The PDK used here is IHP SG13G2 with a modified .lib file: the timing, capacitance and power values were changed, while the .lef, .gds and wire RC files are unchanged. All results below are for the modified .lib, and differ from what the original PDK gives.

==> config.mk <==
export PLATFORM = ihp-sg13g2
export DESIGN_NAME = instruction_fetch_unit_flat
export DESIGN_NICKNAME = d
export VERILOG_FILES = /design/src/rtl/ifu_pkg.sv /design/src/rtl/instruction_fetch_unit_if.sv /design/src/rtl/ifu_fifo.sv /design/src/rtl/instruction_fetch_unit.sv /design/src/flat_wrapper.sv
export SDC_FILE = /design/constraint.sdc
export NUM_CORES = 1
export LEC_CHECK = 0
export ABC_AREA = 1
export ABC_CLOCK_PERIOD_IN_PS = 7700
export BUFFER_PORTS_ARGS = -buffer_cell sg13g2_buf_4
export CORE_MARGIN = 20
export CORE_UTILIZATION = 25
export DETAILED_ROUTE_END_ITERATION = 10
export LIB_FILES = /design/modified/sg13g2_stdcell_typ_1p20V_25C.lib
export PLACE_DENSITY_LB_ADDON = 0.1
export SYNTH_ARGS = -nofsm -noshare
export SYNTH_HDL_FRONTEND = slang
export SYNTH_HIERARCHICAL = 1
export SYNTH_SLANG_ARGS = --single-unit
==> constraint.sdc <==
create_clock -name clk -period 7.7 [get_ports clk]
set_input_delay 0.385 -clock clk [delete_from_list [all_inputs] [get_ports clk]]
set_output_delay 0.385 -clock clk [all_outputs]
set_load 0.005 [all_outputs]
==> src/rtl/ifu_pkg.sv <==
// Shared types and constants for the instruction fetch unit.
// FSM states, fetch buffer entry layout, instruction size and the decode NOP.
package ifu_pkg;

  localparam int          INST_BYTES = 4;
  localparam logic [31:0] NOP        = 32'h0000_0013;

  typedef enum logic [1:0] {BOOT, FETCH, END, FAULT} ifu_state_t;

  typedef struct packed {
    logic [63:0] pc;
    logic [31:0] inst;
  } fetch_entry_t;

endpackage

==> src/rtl/instruction_fetch_unit_if.sv <==
// Fetch unit bus: instruction memory read port, redirect input and decode handshake.
// master = fetch unit side, slave = memory/decode/branch side.
interface instruction_fetch_unit_if;

  logic [63:0] imem_addr;
  logic [31:0] imem_inst;
  logic        redirect_valid;
  logic [63:0] redirect_pc;
  logic        id_valid;
  logic        id_ready;
  logic [31:0] id_inst;
  logic [63:0] id_pc;
  logic        fetch_fault;

  modport master (
    output imem_addr, input imem_inst,
    input  redirect_valid, input redirect_pc,
    output id_valid, input id_ready, output id_inst, output id_pc,
    output fetch_fault
  );

  modport slave (
    input  imem_addr, output imem_inst,
    output redirect_valid, output redirect_pc,
    input  id_valid, output id_ready, input id_inst, input id_pc,
    input  fetch_fault
  );

endinterface

==> src/rtl/ifu_fifo.sv <==
// Sync FIFO of fetch entries; head is registered, visible the cycle after push.
// Flush beats push and pop; push into a full FIFO only succeeds alongside a pop.
module ifu_fifo
  import ifu_pkg::*;
#(
  parameter int DEPTH = 2
) (
  input  logic                     clk_i,
  input  logic                     rst_ni,
  input  logic                     flush_i,
  input  logic                     push_i,
  input  fetch_entry_t             push_dat_i,
  input  logic                     pop_i,
  output fetch_entry_t             head_dat_o,
  output logic [$clog2(DEPTH):0]   count_o,
  output logic                     empty_o
);

  localparam int PTR_W = $clog2(DEPTH);

  fetch_entry_t     mem_q [DEPTH];
  logic [PTR_W-1:0] wr_ptr_q, wr_ptr_d, rd_ptr_q, rd_ptr_d;
  logic [PTR_W:0]   count_q, count_d;
  logic             full, do_push, do_pop;

  assign full    = (count_q == (PTR_W+1)'(DEPTH));
  assign empty_o = (count_q == '0);
  assign do_pop  = pop_i && !empty_o && !flush_i;
  assign do_push = push_i && (!full || do_pop) && !flush_i;

  always_comb begin
    wr_ptr_d = wr_ptr_q;
    rd_ptr_d = rd_ptr_q;
    count_d  = count_q;
    if (flush_i) begin
      wr_ptr_d = '0;
      rd_ptr_d = '0;
      count_d  = '0;
    end else begin
      if (do_push) wr_ptr_d = wr_ptr_q + PTR_W'(1);
      if (do_pop)  rd_ptr_d = rd_ptr_q + PTR_W'(1);
      if (do_push && !do_pop) count_d = count_q + (PTR_W+1)'(1);
      if (do_pop && !do_push) count_d = count_q - (PTR_W+1)'(1);
    end
  end

  always_ff @(posedge clk_i or negedge rst_ni) begin
    if (!rst_ni) begin
      wr_ptr_q <= '0;
      rd_ptr_q <= '0;
      count_q  <= '0;
    end else begin
      wr_ptr_q <= wr_ptr_d;
      rd_ptr_q <= rd_ptr_d;
      count_q  <= count_d;
    end
  end

  // Payload storage needs no reset: count_q gates every read.
  always_ff @(posedge clk_i) begin
    if (do_push) mem_q[wr_ptr_q] <= push_dat_i;
  end

  assign head_dat_o = mem_q[rd_ptr_q];
  assign count_o    = count_q;

endmodule

==> src/rtl/instruction_fetch_unit.sv <==
// Fetch unit: owns the PC, reads imem combinationally, buffers {pc, inst} for decode.
// imem_addr -> id_valid takes 1 cycle; fetch stalls when the buffer is full and decode is not popping.
module instruction_fetch_unit
  import ifu_pkg::*;
#(
  parameter logic [63:0] RESET_PC   = 64'h0,
  parameter int          FIFO_DEPTH = 2,
  parameter logic [63:0] IMEM_BYTES = 64'd16
) (
  input  logic                      clk,
  input  logic                      reset_n,
  instruction_fetch_unit_if.master  bus
);

  localparam int CNT_W = $clog2(FIFO_DEPTH) + 1;

  ifu_state_t       state_q, state_d;
  logic [63:0]      pc_q, pc_d;
  logic             fault_q, fault_d;
  logic             push, pop, flush, in_range, redir_take;
  logic [CNT_W-1:0] fifo_count;
  logic             fifo_empty;
  fetch_entry_t     head;

  // 65-bit compare so a PC near the top of the address space cannot wrap into range.
  assign in_range   = ({1'b0, pc_q} + 65'(INST_BYTES)) <= {1'b0, IMEM_BYTES};
  assign redir_take = bus.redirect_valid && (state_q == FETCH || state_q == END);
  assign pop        = bus.id_valid && bus.id_ready && !redir_take;

  always_comb begin
    state_d = state_q;
    pc_d    = pc_q;
    fault_d = fault_q;
    push    = 1'b0;
    flush   = 1'b0;
    unique case (state_q)
      BOOT:  state_d = FETCH;
      FETCH, END: begin
        if (bus.redirect_valid) begin
          flush = 1'b1;
          if (bus.redirect_pc[1:0] != 2'b00) begin
            state_d = FAULT;
            fault_d = 1'b1;
          end else begin
            pc_d    = bus.redirect_pc;
            state_d = FETCH;
          end
        end else if (state_q == FETCH) begin
          if (!in_range) begin
            state_d = END;
          end else if (fifo_count < CNT_W'(FIFO_DEPTH) || pop) begin
            push = 1'b1;
            pc_d = pc_q + 64'(INST_BYTES);
          end
        end
      end
      FAULT: state_d = FAULT;
    endcase
  end

  always_ff @(posedge clk or negedge reset_n) begin
    if (!reset_n) begin
      state_q <= BOOT;
      pc_q    <= RESET_PC;
      fault_q <= 1'b0;
    end else begin
      state_q <= state_d;
      pc_q    <= pc_d;
      fault_q <= fault_d;
    end
  end

  ifu_fifo #(.DEPTH(FIFO_DEPTH)) u_fifo (
    .clk_i      (clk),
    .rst_ni     (reset_n),
    .flush_i    (flush),
    .push_i     (push),
    .push_dat_i ('{pc: pc_q, inst: bus.imem_inst}),
    .pop_i      (pop),
    .head_dat_o (head),
    .count_o    (fifo_count),
    .empty_o    (fifo_empty)
  );

  assign bus.imem_addr   = pc_q;
  assign bus.id_valid    = !fifo_empty;
  assign bus.id_inst     = fifo_empty ? NOP   : head.inst;
  assign bus.id_pc       = fifo_empty ? 64'h0 : head.pc;
  assign bus.fetch_fault = fault_q;

endmodule
==> src/flat_wrapper.sv <==
// flat-port wrapper written by rule: the top's interface ports become plain ports
module instruction_fetch_unit_flat import ifu_pkg::*;
#(
  parameter logic [63:0] RESET_PC   = 64'h0,
  parameter int          FIFO_DEPTH = 2,
  parameter logic [63:0] IMEM_BYTES = 64'd16
)
  (clk, reset_n, bus_imem_addr, bus_imem_inst, bus_redirect_valid, bus_redirect_pc, bus_id_valid, bus_id_ready, bus_id_inst, bus_id_pc, bus_fetch_fault);
  instruction_fetch_unit_if bus_i ();
  input  logic clk;
  input  logic reset_n;
  output wire logic [$bits(bus_i.imem_addr)-1:0] bus_imem_addr;
  input wire logic [$bits(bus_i.imem_inst)-1:0] bus_imem_inst;
  input wire logic [$bits(bus_i.redirect_valid)-1:0] bus_redirect_valid;
  input wire logic [$bits(bus_i.redirect_pc)-1:0] bus_redirect_pc;
  output wire logic [$bits(bus_i.id_valid)-1:0] bus_id_valid;
  input wire logic [$bits(bus_i.id_ready)-1:0] bus_id_ready;
  output wire logic [$bits(bus_i.id_inst)-1:0] bus_id_inst;
  output wire logic [$bits(bus_i.id_pc)-1:0] bus_id_pc;
  output wire logic [$bits(bus_i.fetch_fault)-1:0] bus_fetch_fault;
  assign bus_imem_addr = bus_i.imem_addr;
  assign bus_i.imem_inst = bus_imem_inst;
  assign bus_i.redirect_valid = bus_redirect_valid;
  assign bus_i.redirect_pc = bus_redirect_pc;
  assign bus_id_valid = bus_i.id_valid;
  assign bus_i.id_ready = bus_id_ready;
  assign bus_id_inst = bus_i.id_inst;
  assign bus_id_pc = bus_i.id_pc;
  assign bus_fetch_fault = bus_i.fetch_fault;
  instruction_fetch_unit #(.RESET_PC(RESET_PC), .FIFO_DEPTH(FIFO_DEPTH), .IMEM_BYTES(IMEM_BYTES)) u_core (.clk(clk), .reset_n(reset_n), .bus(bus_i));
endmodule
==> ihp-sg13g2_excerpts/config.mk <==
# From ihp-sg13g2/config.mk (excerpt)
# A value set with ?= is a default, which the design's own settings replace.
export DONT_USE_CELLS += \
sg13g2_lgcp_1 \
sg13g2_sighold \
sg13g2_slgcp_1 \
sg13g2_dfrbp_2
export IO_PLACER_V ?= Metal2
export IO_PLACER_H ?= Metal3
export CORE_MARGIN ?= 17.5
export PLACE_DENSITY ?= 0.65
export MIN_ROUTING_LAYER    ?= Metal2
export MAX_ROUTING_LAYER    ?= Metal5
==> ihp-sg13g2_excerpts/tech.lef <==
# From ihp-sg13g2/lef/sg13g2_tech.lef (excerpt)
LAYER Metal1
  TYPE ROUTING ;
  DIRECTION HORIZONTAL ;
  PITCH 0.42 ;
  WIDTH 0.16 ;
END Metal1
LAYER Metal2
  TYPE ROUTING ;
  DIRECTION VERTICAL ;
  PITCH 0.48 ;
  WIDTH 0.20 ;
END Metal2
LAYER Metal3
  TYPE ROUTING ;
  DIRECTION HORIZONTAL ;
  PITCH 0.42 ;
  WIDTH 0.20 ;
END Metal3
LAYER Metal4
  TYPE ROUTING ;
  DIRECTION VERTICAL ;
  PITCH 0.48 ;
  WIDTH 0.20 ;
END Metal4
LAYER Metal5
  TYPE ROUTING ;
  DIRECTION HORIZONTAL ;
  PITCH 0.42 ;
  WIDTH 0.20 ;
END Metal5
# From ihp-sg13g2/lef/sg13g2_stdcell.lef (excerpt)
SITE CoreSite
  CLASS CORE ;
  SIZE 0.48 BY 3.78 ;
END CoreSite
==> ihp-sg13g2_excerpts/setRC.tcl <==
# From ihp-sg13g2/setRC.tcl (excerpt)
# Resistance in kohm and capacitance in pF, per um of wire. Final timing uses extracted values instead.
set_layer_rc -layer Metal2 -resistance 2.53519E-03 -capacitance 1.69121E-04
set_layer_rc -layer Metal3 -resistance 1.54329E-03 -capacitance 1.82832E-04
set_layer_rc -layer Metal4 -resistance 6.31424E-04 -capacitance 1.66454E-04
set_layer_rc -layer Metal5 -resistance 6.84051E-04 -capacitance 8.57431E-05
set_wire_rc -signal -resistance 2.07259E-03 -capacitance 1.73072E-04
set_wire_rc -clock -resistance 2.48603E-03 -capacitance 1.44812E-04
==> ihp-sg13g2_excerpts/modified/cells.lib <==
/* modified .lib: these are not the original PDK's values */
/* Excerpt of the modified library that the flow read. It holds, for a selection of cell families,
   the type with the most total area after synthesis (run 1). Some cells of the worst setup path
   after synthesis (run 1) are included. Some of that path's arcs have their delay table, with only
   the index points near the path's slews and loads. Where several tables fit an arc's edges, the
   slowest sets its delay; tables that set no delay on this path are left out. The other tables are
   samples, cut to their first index points. Other cells, attributes and tables are omitted. */
/* /design/modified/sg13g2_stdcell_typ_1p20V_25C.lib (modified) */
library (sg13g2_stdcell_typ_1p20V_25C) {
  delay_model : table_lookup;
  capacitive_load_unit (1,pf);
  leakage_power_unit : "1pW";
  time_unit : "1ns";
  voltage_unit : "1V";
  nom_voltage : 1.2;
  power_lut_template (POWER_7x7ds1) {
    variable_1 : input_transition_time;
    variable_2 : total_output_net_capacitance;
  }
  lu_table_template (TIMING_DELAY_7x7ds1) {
    variable_1 : input_net_transition;
    variable_2 : total_output_net_capacitance;
  }
  power_lut_template (passive_POWER_7x1ds1) {
    variable_1 : input_transition_time;
  }
  cell (sg13g2_a21oi_2) {
    area : 14.5152;
    cell_leakage_power : 240.393;
    pin (Y) {
      direction : "output";
      function : "!((A1*A2)+B1)";
      timing () {
        related_pin : "B1";
        timing_sense : negative_unate;
        timing_type : combinational;
        when : "(A1 * !A2)";
        cell_rise (TIMING_DELAY_7x7ds1) {
          index_1 ("0.0186, 0.0966, 0.174");
          index_2 ("0.001, 0.0468");
          values ( \
            "0.0442191, 0.194918", \
            "0.0726597, 0.233677", \
            "0.0892858, 0.270969" \
          );
        }
      }
      internal_power () {
        related_pin : "B1";
        rise_power (POWER_7x7ds1) {
          index_1 ("0.0186, 0.0966");
          index_2 ("0.001, 0.0468, 0.078");
          values ( \
            "0.00478971, 0.0058916, 0.00580179", \
            "0.0047749, 0.00541499, 0.00535791" \
          );
        }
      }
    }
    pin (A1) {
      direction : "input";
      capacitance : 0.00831265;
    }
    pin (A2) {
      direction : "input";
      capacitance : 0.0086948;
    }
    pin (B1) {
      direction : "input";
      capacitance : 0.00806536;
    }
  }
  cell (sg13g2_and3_1) {
    area : 12.7008;
    cell_leakage_power : 178.928;
    pin (X) {
      direction : "output";
      function : "(A*B*C)";
      timing () {
        related_pin : "A";
        timing_sense : positive_unate;
        timing_type : combinational;
        cell_rise (TIMING_DELAY_7x7ds1) {
          index_1 ("0.0186, 0.0966, 0.174");
          index_2 ("0.001, 0.0234, 0.039");
          values ( \
            "0.0952944, 0.175438, 0.222039", \
            "0.129002, 0.209687, 0.256593", \
            "0.15354, 0.235852, 0.282782" \
          );
        }
      }
    }
    pin (A) {
      direction : "input";
      capacitance : 0.00327108;
    }
    pin (B) {
      direction : "input";
      capacitance : 0.00324359;
    }
    pin (C) {
      direction : "input";
      capacitance : 0.003254;
    }
  }
  cell (sg13g2_buf_16) {
    area : 45.36;
    cell_leakage_power : 1801.01;
    pin (X) {
      direction : "output";
      function : "A";
      timing () {
        related_pin : "A";
        timing_sense : positive_unate;
        timing_type : combinational;
        cell_rise (TIMING_DELAY_7x7ds1) {
          index_1 ("0.0186, 0.0966");
          index_2 ("0.001, 0.3744");
          values ( \
            "0.0391787, 0.0909594", \
            "0.065527, 0.118143" \
          );
        }
      }
    }
    pin (A) {
      direction : "input";
      capacitance : 0.0213124;
    }
  }
  cell (sg13g2_dfrbpq_1) {
    area : 48.9888;
    cell_leakage_power : 648.355;
    pin (Q) {
      direction : "output";
      function : "IQ";
      timing () {
        related_pin : "CLK";
        timing_sense : non_unate;
        timing_type : rising_edge;
        cell_rise (TIMING_DELAY_7x7ds1) {
          index_1 ("0.0186, 0.0966");
          index_2 ("0.001, 0.0234, 0.039");
          values ( \
            "0.154749, 0.21934, 0.262223", \
            "0.191944, 0.257105, 0.300103" \
          );
        }
      }
    }
    pin (CLK) {
      direction : "input";
      capacitance : 0.00412682;
      internal_power () {
        rise_power (passive_POWER_7x1ds1) {
          index_1 ("0.0186, 0.0966");
          values ( \
            "0.0114887, 0.0110869" \
          );
        }
      }
    }
    pin (D) {
      direction : "input";
      capacitance : 0.00211523;
    }
    pin (RESET_B) {
      direction : "input";
      capacitance : 0.00757912;
    }
    ff (IQ,IQN) {
      clear : "RESET_B'";
      clocked_on : "CLK";
      next_state : "D";
    }
  }
  cell (sg13g2_inv_1) {
    area : 5.4432;
    cell_leakage_power : 54.1828;
    pin (Y) {
      direction : "output";
      function : "!(A)";
      timing () {
        related_pin : "A";
        timing_sense : negative_unate;
        timing_type : combinational;
        cell_rise (TIMING_DELAY_7x7ds1) {
          index_1 ("0.0186, 0.0966");
          index_2 ("0.001, 0.0234, 0.039");
          values ( \
            "0.0205647, 0.0848969, 0.128137", \
            "0.0398334, 0.127379, 0.172342" \
          );
        }
      }
    }
    pin (A) {
      direction : "input";
      capacitance : 0.00295347;
    }
  }
  cell (sg13g2_mux2_1) {
    area : 18.144;
    cell_leakage_power : 315.314;
    pin (X) {
      direction : "output";
      function : "(!S*A0)+(S*A1)";
      timing () {
        related_pin : "A0";
        timing_sense : positive_unate;
        timing_type : combinational;
        cell_rise (TIMING_DELAY_7x7ds1) {
          index_1 ("0.0186, 0.0966, 0.174");
          index_2 ("0.001, 0.0234");
          values ( \
            "0.0855388, 0.162", \
            "0.12399, 0.200812", \
            "0.150155, 0.227944" \
          );
        }
      }
    }
    pin (A0) {
      direction : "input";
      capacitance : 0.00344788;
    }
    pin (A1) {
      direction : "input";
      capacitance : 0.00357692;
    }
    pin (S) {
      direction : "input";
      capacitance : 0.00626238;
    }
  }
  cell (sg13g2_nand2_1) {
    area : 7.2576;
    cell_leakage_power : 116.994;
    pin (Y) {
      direction : "output";
      function : "!(A*B)";
    }
    pin (A) {
      direction : "input";
      capacitance : 0.00337654;
    }
    pin (B) {
      direction : "input";
      capacitance : 0.0034844;
    }
  }
  cell (sg13g2_nand2b_1) {
    area : 9.072;
    pin (Y) {
      direction : "output";
      function : "!(!A_N*B)";
      timing () {
        related_pin : "B";
        timing_sense : negative_unate;
        timing_type : combinational;
        cell_fall (TIMING_DELAY_7x7ds1) {
          index_1 ("0.0966, 0.174");
          index_2 ("0.001, 0.0234");
          values ( \
            "0.0703445, 0.193161", \
            "0.0867398, 0.228656" \
          );
        }
      }
    }
    pin (A_N) {
      direction : "input";
      capacitance : 0.00262335;
    }
    pin (B) {
      direction : "input";
      capacitance : 0.00353968;
    }
  }
  cell (sg13g2_nor2_2) {
    area : 10.8864;
    cell_leakage_power : 157.568;
    pin (Y) {
      direction : "output";
      function : "!(A+B)";
      internal_power () {
        related_pin : "B";
        rise_power (POWER_7x7ds1) {
          index_1 ("0.0186, 0.0966");
          index_2 ("0.001, 0.0234");
          values ( \
            "0.00461061, 0.00548755", \
            "0.00455822, 0.0048705" \
          );
        }
      }
    }
    pin (A) {
      direction : "input";
      capacitance : 0.00632562;
    }
    pin (B) {
      direction : "input";
      capacitance : 0.00610871;
    }
  }
  cell (sg13g2_nor4_2) {
    area : 21.7728;
    pin (Y) {
      direction : "output";
      function : "!(A+B+C+D)";
      timing () {
        related_pin : "D";
        timing_sense : negative_unate;
        timing_type : combinational;
        cell_rise (TIMING_DELAY_7x7ds1) {
          index_1 ("0.0186, 0.0966, 0.174, 0.3294");
          index_2 ("0.001, 0.0468, 0.078");
          values ( \
            "0.0485674, 0.265133, 0.409208", \
            "0.067499, 0.285114, 0.429746", \
            "0.0814398, 0.306412, 0.450903", \
            "0.100939, 0.351304, 0.496653" \
          );
        }
      }
    }
    pin (A) {
      direction : "input";
      capacitance : 0.00627718;
    }
    pin (B) {
      direction : "input";
      capacitance : 0.0062317;
    }
    pin (C) {
      direction : "input";
      capacitance : 0.00618255;
    }
    pin (D) {
      direction : "input";
      capacitance : 0.00603203;
    }
  }
  cell (sg13g2_tiehi) {
    area : 7.2576;
    cell_leakage_power : 76.6473;
    pin (L_HI) {
      direction : "output";
      function : "1";
    }
  }
  cell (sg13g2_xnor2_1) {
    area : 14.5152;
    cell_leakage_power : 188.924;
    pin (Y) {
      direction : "output";
      function : "!(A^B)";
      timing () {
        related_pin : "A";
        timing_sense : non_unate;
        timing_type : combinational;
        cell_rise (TIMING_DELAY_7x7ds1) {
          index_1 ("0.0186, 0.0966");
          index_2 ("0.001, 0.0234, 0.039");
          values ( \
            "0.0516763, 0.177094, 0.26253", \
            "0.0778409, 0.207654, 0.293435" \
          );
        }
      }
    }
    pin (A) {
      direction : "input";
      capacitance : 0.00809538;
    }
    pin (B) {
      direction : "input";
      capacitance : 0.00732717;
    }
  }
}
The following results are with the modified .lib, not the original.
The excerpt's cells in the synthesized netlist (run 1)
- cells by type (cell ; count ; area of all instances (um^2)):
    dfrbpq_1 ; 263 ; 12884.1
    nor2_2 ; 235 ; 2558.3
    a21oi_2 ; 170 ; 2467.6
    mux2_1 ; 100 ; 1814.4
    inv_1 ; 266 ; 1447.9
    buf_16 ; 29 ; 1315.4
    nand2_1 ; 35 ; 254.0
    xnor2_1 ; 8 ; 116.1
    nor4_2 ; 5 ; 108.9
    and3_1 ; 1 ; 12.7
    nand2b_1 ; 1 ; 9.1
    tiehi ; 1 ; 7.3
    types not in the excerpt (19) ; 778 ; 7303.0
    all cells ; 1892 ; 30298.7

Worst setup path after synthesis (run 1), arc by arc
No wires, ideal clock.
- path kind: register -> register
- launch clock arrival: 0.0000 ns
- arcs (cell ; timing arc ; transitions ; slew at the input (ns) ; fanout ; output load (pF) ; cell delay (ns)):
    dfrbpq_1 ; CLK->Q ; rise->rise ; 0.0000 ; 6 ; 0.0252 ; 0.2153
    nand2_2 ; A->Y ; rise->fall ; 0.1093 ; 5 ; 0.0179 ; 0.1113
    nor4_2 ; D->Y ; fall->rise ; 0.0896 ; 4 ; 0.0166 ; 0.1398
    nand2_2 ; A->Y ; rise->fall ; 0.1582 ; 2 ; 0.0089 ; 0.0946
    nor4_2 ; D->Y ; fall->rise ; 0.0710 ; 3 ; 0.0132 ; 0.1190
    nand2_2 ; A->Y ; rise->fall ; 0.1358 ; 8 ; 0.0300 ; 0.1602
    nor4_2 ; D->Y ; fall->rise ; 0.1322 ; 5 ; 0.0232 ; 0.1812
    nand2_2 ; A->Y ; rise->fall ; 0.2038 ; 5 ; 0.0218 ; 0.1530
    nor3_2 ; C->Y ; fall->rise ; 0.1202 ; 4 ; 0.0225 ; 0.1376
    nand2_2 ; A->Y ; rise->fall ; 0.1474 ; 3 ; 0.0163 ; 0.1175
    nor3_2 ; C->Y ; fall->rise ; 0.0920 ; 3 ; 0.0095 ; 0.0840
    nor2b_2 ; B_N->Y ; rise->rise ; 0.0823 ; 2 ; 0.0065 ; 0.0982
    nor2_1 ; B->Y ; rise->fall ; 0.0382 ; 3 ; 0.0138 ; 0.0471
    nor3_1 ; C->Y ; fall->rise ; 0.0433 ; 1 ; 0.0036 ; 0.0674
    nand3b_1 ; B->Y ; rise->fall ; 0.0703 ; 1 ; 0.0032 ; 0.0998
    nor4_1 ; C->Y ; fall->rise ; 0.0684 ; 1 ; 0.0037 ; 0.1131
    nand2b_1 ; B->Y ; rise->fall ; 0.1000 ; 1 ; 0.0031 ; 0.0827
    nor2_1 ; B->Y ; fall->rise ; 0.0475 ; 3 ; 0.0164 ; 0.1078
    nand2_2 ; B->Y ; rise->fall ; 0.1204 ; 3 ; 0.0159 ; 0.1150
    nor3_2 ; B->Y ; fall->rise ; 0.0785 ; 1 ; 0.0109 ; 0.1002
    buf_8 ; A->X ; rise->rise ; 0.0846 ; 4 ; 0.0651 ; 0.0793
    buf_16 ; A->X ; rise->rise ; 0.0334 ; 10 ; 0.2167 ; 0.0742
    buf_16 ; A->X ; rise->rise ; 0.0472 ; 10 ; 0.0627 ; 0.0574
    nor2_2 ; B->Y ; rise->fall ; 0.0214 ; 1 ; 0.0079 ; 0.0228
    a21oi_2 ; B1->Y ; fall->rise ; 0.0229 ; 1 ; 0.0021 ; 0.0494
- arrival time: 2.6280 ns
- data required time: 7.5791 ns
- setup slack: 4.9512 ns

The following results are with the modified .lib, not the original.
==> impl_metrics.env, run 1 <==
export IMPL_rsz0062_at_grt="false"
export IMPL_ant_nets=0
export IMPL_max_freq_ghz=0.219
export IMPL_period_minus_slack_ns=4.56
export IMPL_maxSlewHeadroom=0.842
export IMPL_yosysWarnings=5
export IMPL_route_metal4_wl_um=817
export IMPL_antenna_found_initial=0
export IMPL_clkLatencyLatePin_ns=0.20
export IMPL_numClockSinks=263
export IMPL_critical_path_max_stage_delay_ns=0.29
export IMPL_drt_first_iter_violations=505
export IMPL_cts_made_buffers=42
export IMPL_overflow=0
export IMPL_crit_slowest_cell="nor4_2"
export IMPL_cp_required_ns=7.78
export IMPL_worstPathMaxFanout=8
export IMPL_cts_path_max_buffers=3
export IMPL_drt_wirelength_per_cell_um=31.0
export IMPL_synth_compound_area_frac=0.107
export IMPL_avgSynthCellArea_um2=16.0
export IMPL_place_hpwl_um=62800
export IMPL_hold_viol=0
export IMPL_final_area_um2=36600
export IMPL_place_gp_congestion=0.507
export IMPL_netlist_area_leader_share=0.425
export IMPL_diodes=0
export IMPL_clk_pin_slew_ns=0.02
export IMPL_power_switching_uw=1600
export IMPL_path_buf_inv=6
export IMPL_swShare=0.321
export IMPL_nets=2538
export IMPL_pin_count=262
export IMPL_initial_core_util=0.253
export IMPL_drv_fanout=0
export IMPL_post_route_period_util=0.592
export IMPL_pwr_share_comb=0.274
export IMPL_worst_slew_pin_slew_ns=0.395
export IMPL_ys_ff_latch=263
export IMPL_numPortBuffers=261
export IMPL_wl_metal3_um=36300
export IMPL_dieHeight_um=388
export IMPL_routed_wirelength_um=75700
export IMPL_taps=0
export IMPL_vias_per_cell=5.39
export IMPL_yosysTopAreaCell="dfrbpq_1"
export IMPL_vias=13174
export IMPL_drv_slew=0
export IMPL_synthSimpleGateAreaFrac=0.281
export IMPL_fin_tns_setup_ns=0
export IMPL_clock_root_buffer="buf_16"
export IMPL_highest_layer="Metal4"
export IMPL_arrival_ns=4.64
export IMPL_area_growth_synth_to_final_pct=20.7
export IMPL_ir_drop_uv=4400
export IMPL_first_pass_iters=4
export IMPL_synth_mux_area_frac=0.0599
export IMPL_start_kind="register"
export IMPL_crit_family="simple AND/OR/NAND/NOR gates"
export IMPL_criticalPathCategory="reg -> reg"
export IMPL_leakagePower_uw=7.02
export IMPL_endpoint_kind="register"
export IMPL_powerDensity_nw_per_um2=136
export IMPL_core_area_um2=120000
export IMPL_postCtsSetupBuffers=0
export IMPL_syn_area_um2=30300
export IMPL_clkPwrFrac=0.256
export IMPL_htreeDepth=3
export IMPL_grt_max_degree=9
export IMPL_ys_types=31
export IMPL_die_x_um=388
export IMPL_place_area_um2=34300
export IMPL_synth_comb_area_leader="simple AND/OR/NAND/NOR gates"
export IMPL_cts_tree="built"
export IMPL_dieArea_um2=151000
export IMPL_min_path_type="reg -> reg"
export IMPL_maxCapViolations=0
export IMPL_ctsResizeCount=0
export IMPL_cellInternalPower_uw=3380
export IMPL_holdBufCountCts=0
export IMPL_first_global_vias=14570
export IMPL_netlist_instances=1892
export IMPL_grt_usage=0.0650
export IMPL_synthXorXnorAreaFrac=0.00383
export IMPL_final_layout_size_suffix_gt1_frac=0.332
export IMPL_route_detailed_drc=0
export IMPL_grt_pass1_wl_um=110000
export IMPL_fin_worst_skew_ns=0.00550
export IMPL_status="completed"
export IMPL_synthTopCellsByArea="dfrbpq_1 43%, nor2_2 8.4%, a21oi_2 8.1%"
export IMPL_setup_viol=0
export IMPL_num_rows=91
export IMPL_drt_metal2_wl_um=38600
export IMPL_pwr_share_seq=0.469
export IMPL_ys_seq_area_frac=0.425
==> through the flow <==
| step | cells | utilization | worst slack (ns) | hold WS [ns] | total power, uW |
|---|---|---|---|---|---|
| 3_3_place_gp | 2394 | 0.287 | 3.25 | 0.291 | 3780 |
| 2_1_floorplan | 2083 | - | 4.95 | 0.270 | 3200 |
| 5_1_grt | 2444 | 0.306 | 2.79 | 0.305 | 5260 |
| 4_1_cts | 2444 | 0.306 | 3.16 | 0.299 | 5060 |
| 3_5_place_dp | 2394 | 0.287 | 3.16 | 0.292 | 3760 |
| 6_report | 2444 | 0.306 | 3.14 | 0.298 | 4990 |
==> Yosys cell counts, drive strengths merged <==
cell type and count:
nor2 463, inv 269, dfrbpq 263, a21oi 255, nor2b 224, nor3 122, buf 100, mux2 100
nand2 48, nor4 21, nand3 10, xnor2 8, nand4 3, a21o 1, and2 1, and3 1
nand2b 1, nand3b 1, tiehi 1
==> worst paths after layout <==
kind                                                       from                              endpoint  slack (ns)  cells after the start
max in group asynchronous                               reset_n  u_core/bus.imem_addr[15]$_DFFE_PN0P_        6.42                      5
min in group asynchronous                               reset_n  u_core/bus.imem_addr[48]$_DFFE_PN0P_        0.38                      1
min                        u_core/u_fifo/mem_q[0][29]$_DFFE_PP_  u_core/u_fifo/mem_q[0][29]$_DFFE_PP_        0.30                      2
max reg2reg                 u_core/bus.imem_addr[2]$_DFFE_PN0P_   u_core/u_fifo/mem_q[0][2]$_DFFE_PP_        3.14                     27
min reg2reg                u_core/u_fifo/mem_q[0][29]$_DFFE_PP_  u_core/u_fifo/mem_q[0][29]$_DFFE_PP_        0.30                      2
max                         u_core/bus.imem_addr[2]$_DFFE_PN0P_   u_core/u_fifo/mem_q[0][2]$_DFFE_PP_        3.14                     27
==> worst register-to-register path: cells and delay by family, from the launching register on <==
family	cells	stage delay (ns)
and+or+nand+nor	20	3.09
buffers and inverters	6	1.07
DFF	1	0.24
AOI/OAI and AO/OA	1	0.06
==> power by group through the flow <==
| stage | Sequential, uW | Clock [uW] | Combinational [uW] |
|---|---|---|---|
| final | 2340 | 1280 | 1370 |
| after global routing | 2380 | 1360 | 1530 |
| after CTS | 2360 | 1300 | 1400 |
| after detailed placement | 2370 | 0 | 1390 |
| after global placement | 2370 | 0 | 1410 |
| after floorplan | 2260 | 0 | 946 |
==> area by class of cell <==
class,count,area [um^2]
clock buffers,50,2240
repair buffers,411,4880
inverters,269,1470
flip-flops and latches,263,12900
multi-input cells,1259,13700
fillers,8142,83000
tie cells,192,1390
==> kinds of logic after synthesis <==
group                  after synthesis
multiplexers                       100
flip-flops                         263
AND/OR/NAND/NOR                    895
buffers and inverters              369
XOR/XNOR                             8
AO/OA/AOI/OAI                      256
other                                1
==> cells in the final DEF (no fill, tap or decap) <==
cell type	synthesis	routed
a21o_1	1	1
buf_16	29	49
inv_1	266	266
a21oi_1	85	85
xnor2_1	8	8
and3_1	1	1
nand3b_1	1	1
nor3_2	12	12
dfrbpq_1	263	263
nor4_1	16	16
mux2_1	100	100
nor2_1	228	228
inv_4	1	1
nor2b_2	63	63
nand4_1	3	3
nor4_2	5	5
nor2b_1	161	161
nor2_2	235	235
tiehi	1	192
nand3_1	10	10
and2_1	1	1
a21oi_2	170	170
nand2b_1	1	1
buf_1	31	150
nand2_2	13	13
inv_2	2	2
nor3_1	110	110
nand2_1	35	35
buf_4	3	262
==> state kept, by name (all words and copies together) (netlist names) <==
name / count
u_core/u_fifo/mem_q: 192
u_core/u_fifo/rd_ptr_q: 1
u_core/state_q: 2
u_core/u_fifo/wr_ptr_q: 1
u_core/u_fifo/count_o: 2
u_core/bus.fetch_fault: 1
u_core/bus.imem_addr: 64
==> per-layer routing <==
metal	track usage	up-vias
Metal5	0	-
Metal4	0.0000279	0
Metal3	0.114	97
Metal2	0.150	5997
Metal1	-	7080
Note: power is estimated with default switching activity, not from simulation.
==> inputs of run 2 (changes only) <==
--- a/config.mk
+++ b/config.mk
@@ -6,7 +6,7 @@
 export NUM_CORES = 1
 export LEC_CHECK = 0
 export ABC_AREA = 1
-export ABC_CLOCK_PERIOD_IN_PS = 7700
+export ABC_CLOCK_PERIOD_IN_PS = 3970
 export BUFFER_PORTS_ARGS = -buffer_cell sg13g2_buf_4
 export CORE_MARGIN = 20
 export CORE_UTILIZATION = 25
==> constraint.sdc (replaced) <==
create_clock -name clk -period 3.97 [get_ports clk]
set_input_delay 0.1985 -clock clk [delete_from_list [all_inputs] [get_ports clk]]
set_output_delay 0.1985 -clock clk [all_outputs]
set_load 0.005 [all_outputs]
The following results are with the modified .lib, not the original.
==> run 2 against run 1 <==
Non-clock buffer count grew 17. Total power rose by 93%. Combinational power is 93% higher. Largest power group unchanged. Final area grew 0.64%. Highest routed layer is now Metal5. Fmax up 30%. Critical path depth fell by 2.
==> impl_metrics.env, run 2 (same netlist as run 1, synthesis figures left out) <==
export IMPL_fin_worst_skew_ns=0.00535
export IMPL_diodes=0
export IMPL_nets=2555
export IMPL_endpoint_kind="register"
export IMPL_grt_pass1_wl_um=109000
export IMPL_first_pass_iters=5
export IMPL_grt_usage=0.0641
export IMPL_initial_core_util=0.253
export IMPL_leakagePower_uw=7.02
export IMPL_criticalPathCategory="reg -> reg"
export IMPL_htreeDepth=3
export IMPL_startpoint="u_core/bus.imem_addr[2]$_DFFE_PN0P_"
export IMPL_cp_required_ns=4.05
export IMPL_period_minus_slack_ns=3.52
export IMPL_instances_no_fill=2461
export IMPL_core_area_um2=120000
export IMPL_setup_viol=0
export IMPL_total_power_uw=9640
export IMPL_place_gp_congestion=0.507
export IMPL_largest_reg_flops=192
export IMPL_clkLatencyLatePin_ns=0.20
export IMPL_r2r_start="u_core/bus.imem_addr[2]$_DFFE_PN0P_"
export IMPL_worst_slew_pin_slew_ns=0.464
export IMPL_nFillCells=8088
export IMPL_ant_nets=0
export IMPL_area_growth_synth_to_final_pct=21.4
export IMPL_critical_path_max_stage_delay_ns=0.24
export IMPL_vias_per_cell=5.30
export IMPL_drt_first_iter_violations=438
export IMPL_fin_tns_setup_ns=0
export IMPL_cts_path_max_buffers=3
export IMPL_pwr_share_comb=0.274
export IMPL_final_layout_size_suffix_gt1_frac=0.341
export IMPL_dieArea_um2=151000
export IMPL_ir_drop_uv=4990
export IMPL_arrival_ns=3.60
export IMPL_dpl_cell_count=2410
export IMPL_first_global_vias=14385
export IMPL_cts_tree="built"
export IMPL_cts_made_buffers=42
export IMPL_cellInternalPower_uw=6560
export IMPL_drv_slew=0
export IMPL_drv_fanout=0
export IMPL_numClockSinks=263
export IMPL_post_route_period_util=0.887
export IMPL_clock_root_buffer="buf_16"
export IMPL_route_detailed_drc=0
export IMPL_maxCapViolations=0
export IMPL_antenna_found_initial=0
export IMPL_rsz0062_at_grt="false"
export IMPL_swShare=0.319
export IMPL_place_area_um2=34500
export IMPL_drt_wirelength_per_cell_um=30.2
export IMPL_crit_family="simple AND/OR/NAND/NOR gates"
export IMPL_start_kind="register"
export IMPL_powerDensity_nw_per_um2=262
export IMPL_overflow=0
export IMPL_critPathMostFrequentCell="nand2_2"
export IMPL_pwr_share_seq=0.469
export IMPL_holdBufCountCts=0
export IMPL_pin_count=262
export IMPL_crit_slowest_cell="dfrbpq_1"
export IMPL_max_freq_ghz=0.284
export IMPL_routed_wirelength_um=74300
export IMPL_taps=0
export IMPL_clk_pin_slew_ns=0.02
export IMPL_power_switching_uw=3080
export IMPL_numPortBuffers=261
export IMPL_path_buf_inv=4
export IMPL_final_cell_mix="266 x buf_4, 266 x inv_1, 263 x dfrbpq_1, 235 x nor2_2, 228 x nor2_1"
export IMPL_hold_viol=0
export IMPL_place_hpwl_um=62100
export IMPL_worstPathMaxFanout=8
export IMPL_status="completed"
export IMPL_regMostFlops="u_core/u_fifo/mem_q"
export IMPL_grt_max_degree=9
export IMPL_utilization=0.308
export IMPL_num_rows=91
export IMPL_dieHeight_um=388
export IMPL_vias=13039
export IMPL_clkPwrFrac=0.256
export IMPL_die_x_um=388
export IMPL_maxSlewHeadroom=0.815
export IMPL_min_path_type="in -> async"
export IMPL_final_area_um2=36800
==> run 2: power groups by stage <==
stage | combinational [uW] | sequential [uW] | clock, uW
after floorplan | 1830 | 4380 | 0
after global placement | 2710 | 4580 | 0
after detailed placement | 2710 | 4580 | 0
after CTS | 2720 | 4560 | 2520
after global routing | 2960 | 4600 | 2630
final | 2650 | 4530 | 2470
==> run 2: timing repair <==
| action | CTS | global route |
|---|---|---|
| gates resized for setup | 0 | 1 |
| setup buffers | 0 | 1 |
| endpoints found under the setup margin | 0 | 95 |
==> run 2: through the flow <==
| stage | hold slack (ns) | setup slack (ns) |
|---|---|---|
| after floorplan | 0.270 | 1.22 |
| after global placement | 0.291 | 0.376 |
| after detailed placement | 0.292 | 0.296 |
| after CTS | 0.119 | 0.274 |
| after global routing | 0.124 | 0.00247 |
| final | 0.173 | 0.451 |
==> run 2: area by class of cell <==
type | count | area, um^2 | share of cell area
Timing Repair Buffer | 428 | 5100 | 0.139
Sequential cell | 263 | 12900 | 0.350
Inverter | 269 | 1470 | 0.0400
Clock buffer | 50 | 2240 | 0.0608
Tie cell | 192 | 1390 | 0.0379
Multi-Input combinational cell | 1259 | 13700 | 0.373
==> run 2: worst paths after layout <==
check                                                             to  slack (ns)  cells after the start
worst max-delay path             u_core/u_fifo/mem_q[0][5]$_DFFE_PP_        0.45                     25
worst min-delay path            u_core/bus.imem_addr[49]$_DFFE_PN0P_        0.17                      1
worst max register to register   u_core/u_fifo/mem_q[0][5]$_DFFE_PP_        0.45                     25
worst min register to register  u_core/u_fifo/mem_q[0][85]$_DFFE_PP_        0.30                      2
max in group asynchronous        u_core/bus.imem_addr[1]$_DFFE_PN0P_        2.75                      6
min in group clk                 u_core/u_fifo/mem_q[0][0]$_DFFE_PP_        0.20                      3
==> run 2: routing by layer <==
metal / vias to the layer above / share of wire / track usage / wire [um]
Metal1: 7138 / - / - / -
Metal2: 5786 / 0.52 / 0.149 / 38500
Metal3: 113 / 0.47 / 0.109 / 34800
Metal4: 2 / 0.014 / 0.00170 / 1030
Metal5: - / 0.000040 / 0 / 3
==> run 2: worst register-to-register path: cells and delay by family, from the launching register on <==
| family | cells | stage delay (ns) |
|---|---|---|
| compound gates | 1 | 0.06 |
| xor+xnor | 1 | 0.17 |
| buf+inv | 4 | 0.47 |
| flops | 1 | 0.24 |
| simple gates | 19 | 2.47 |
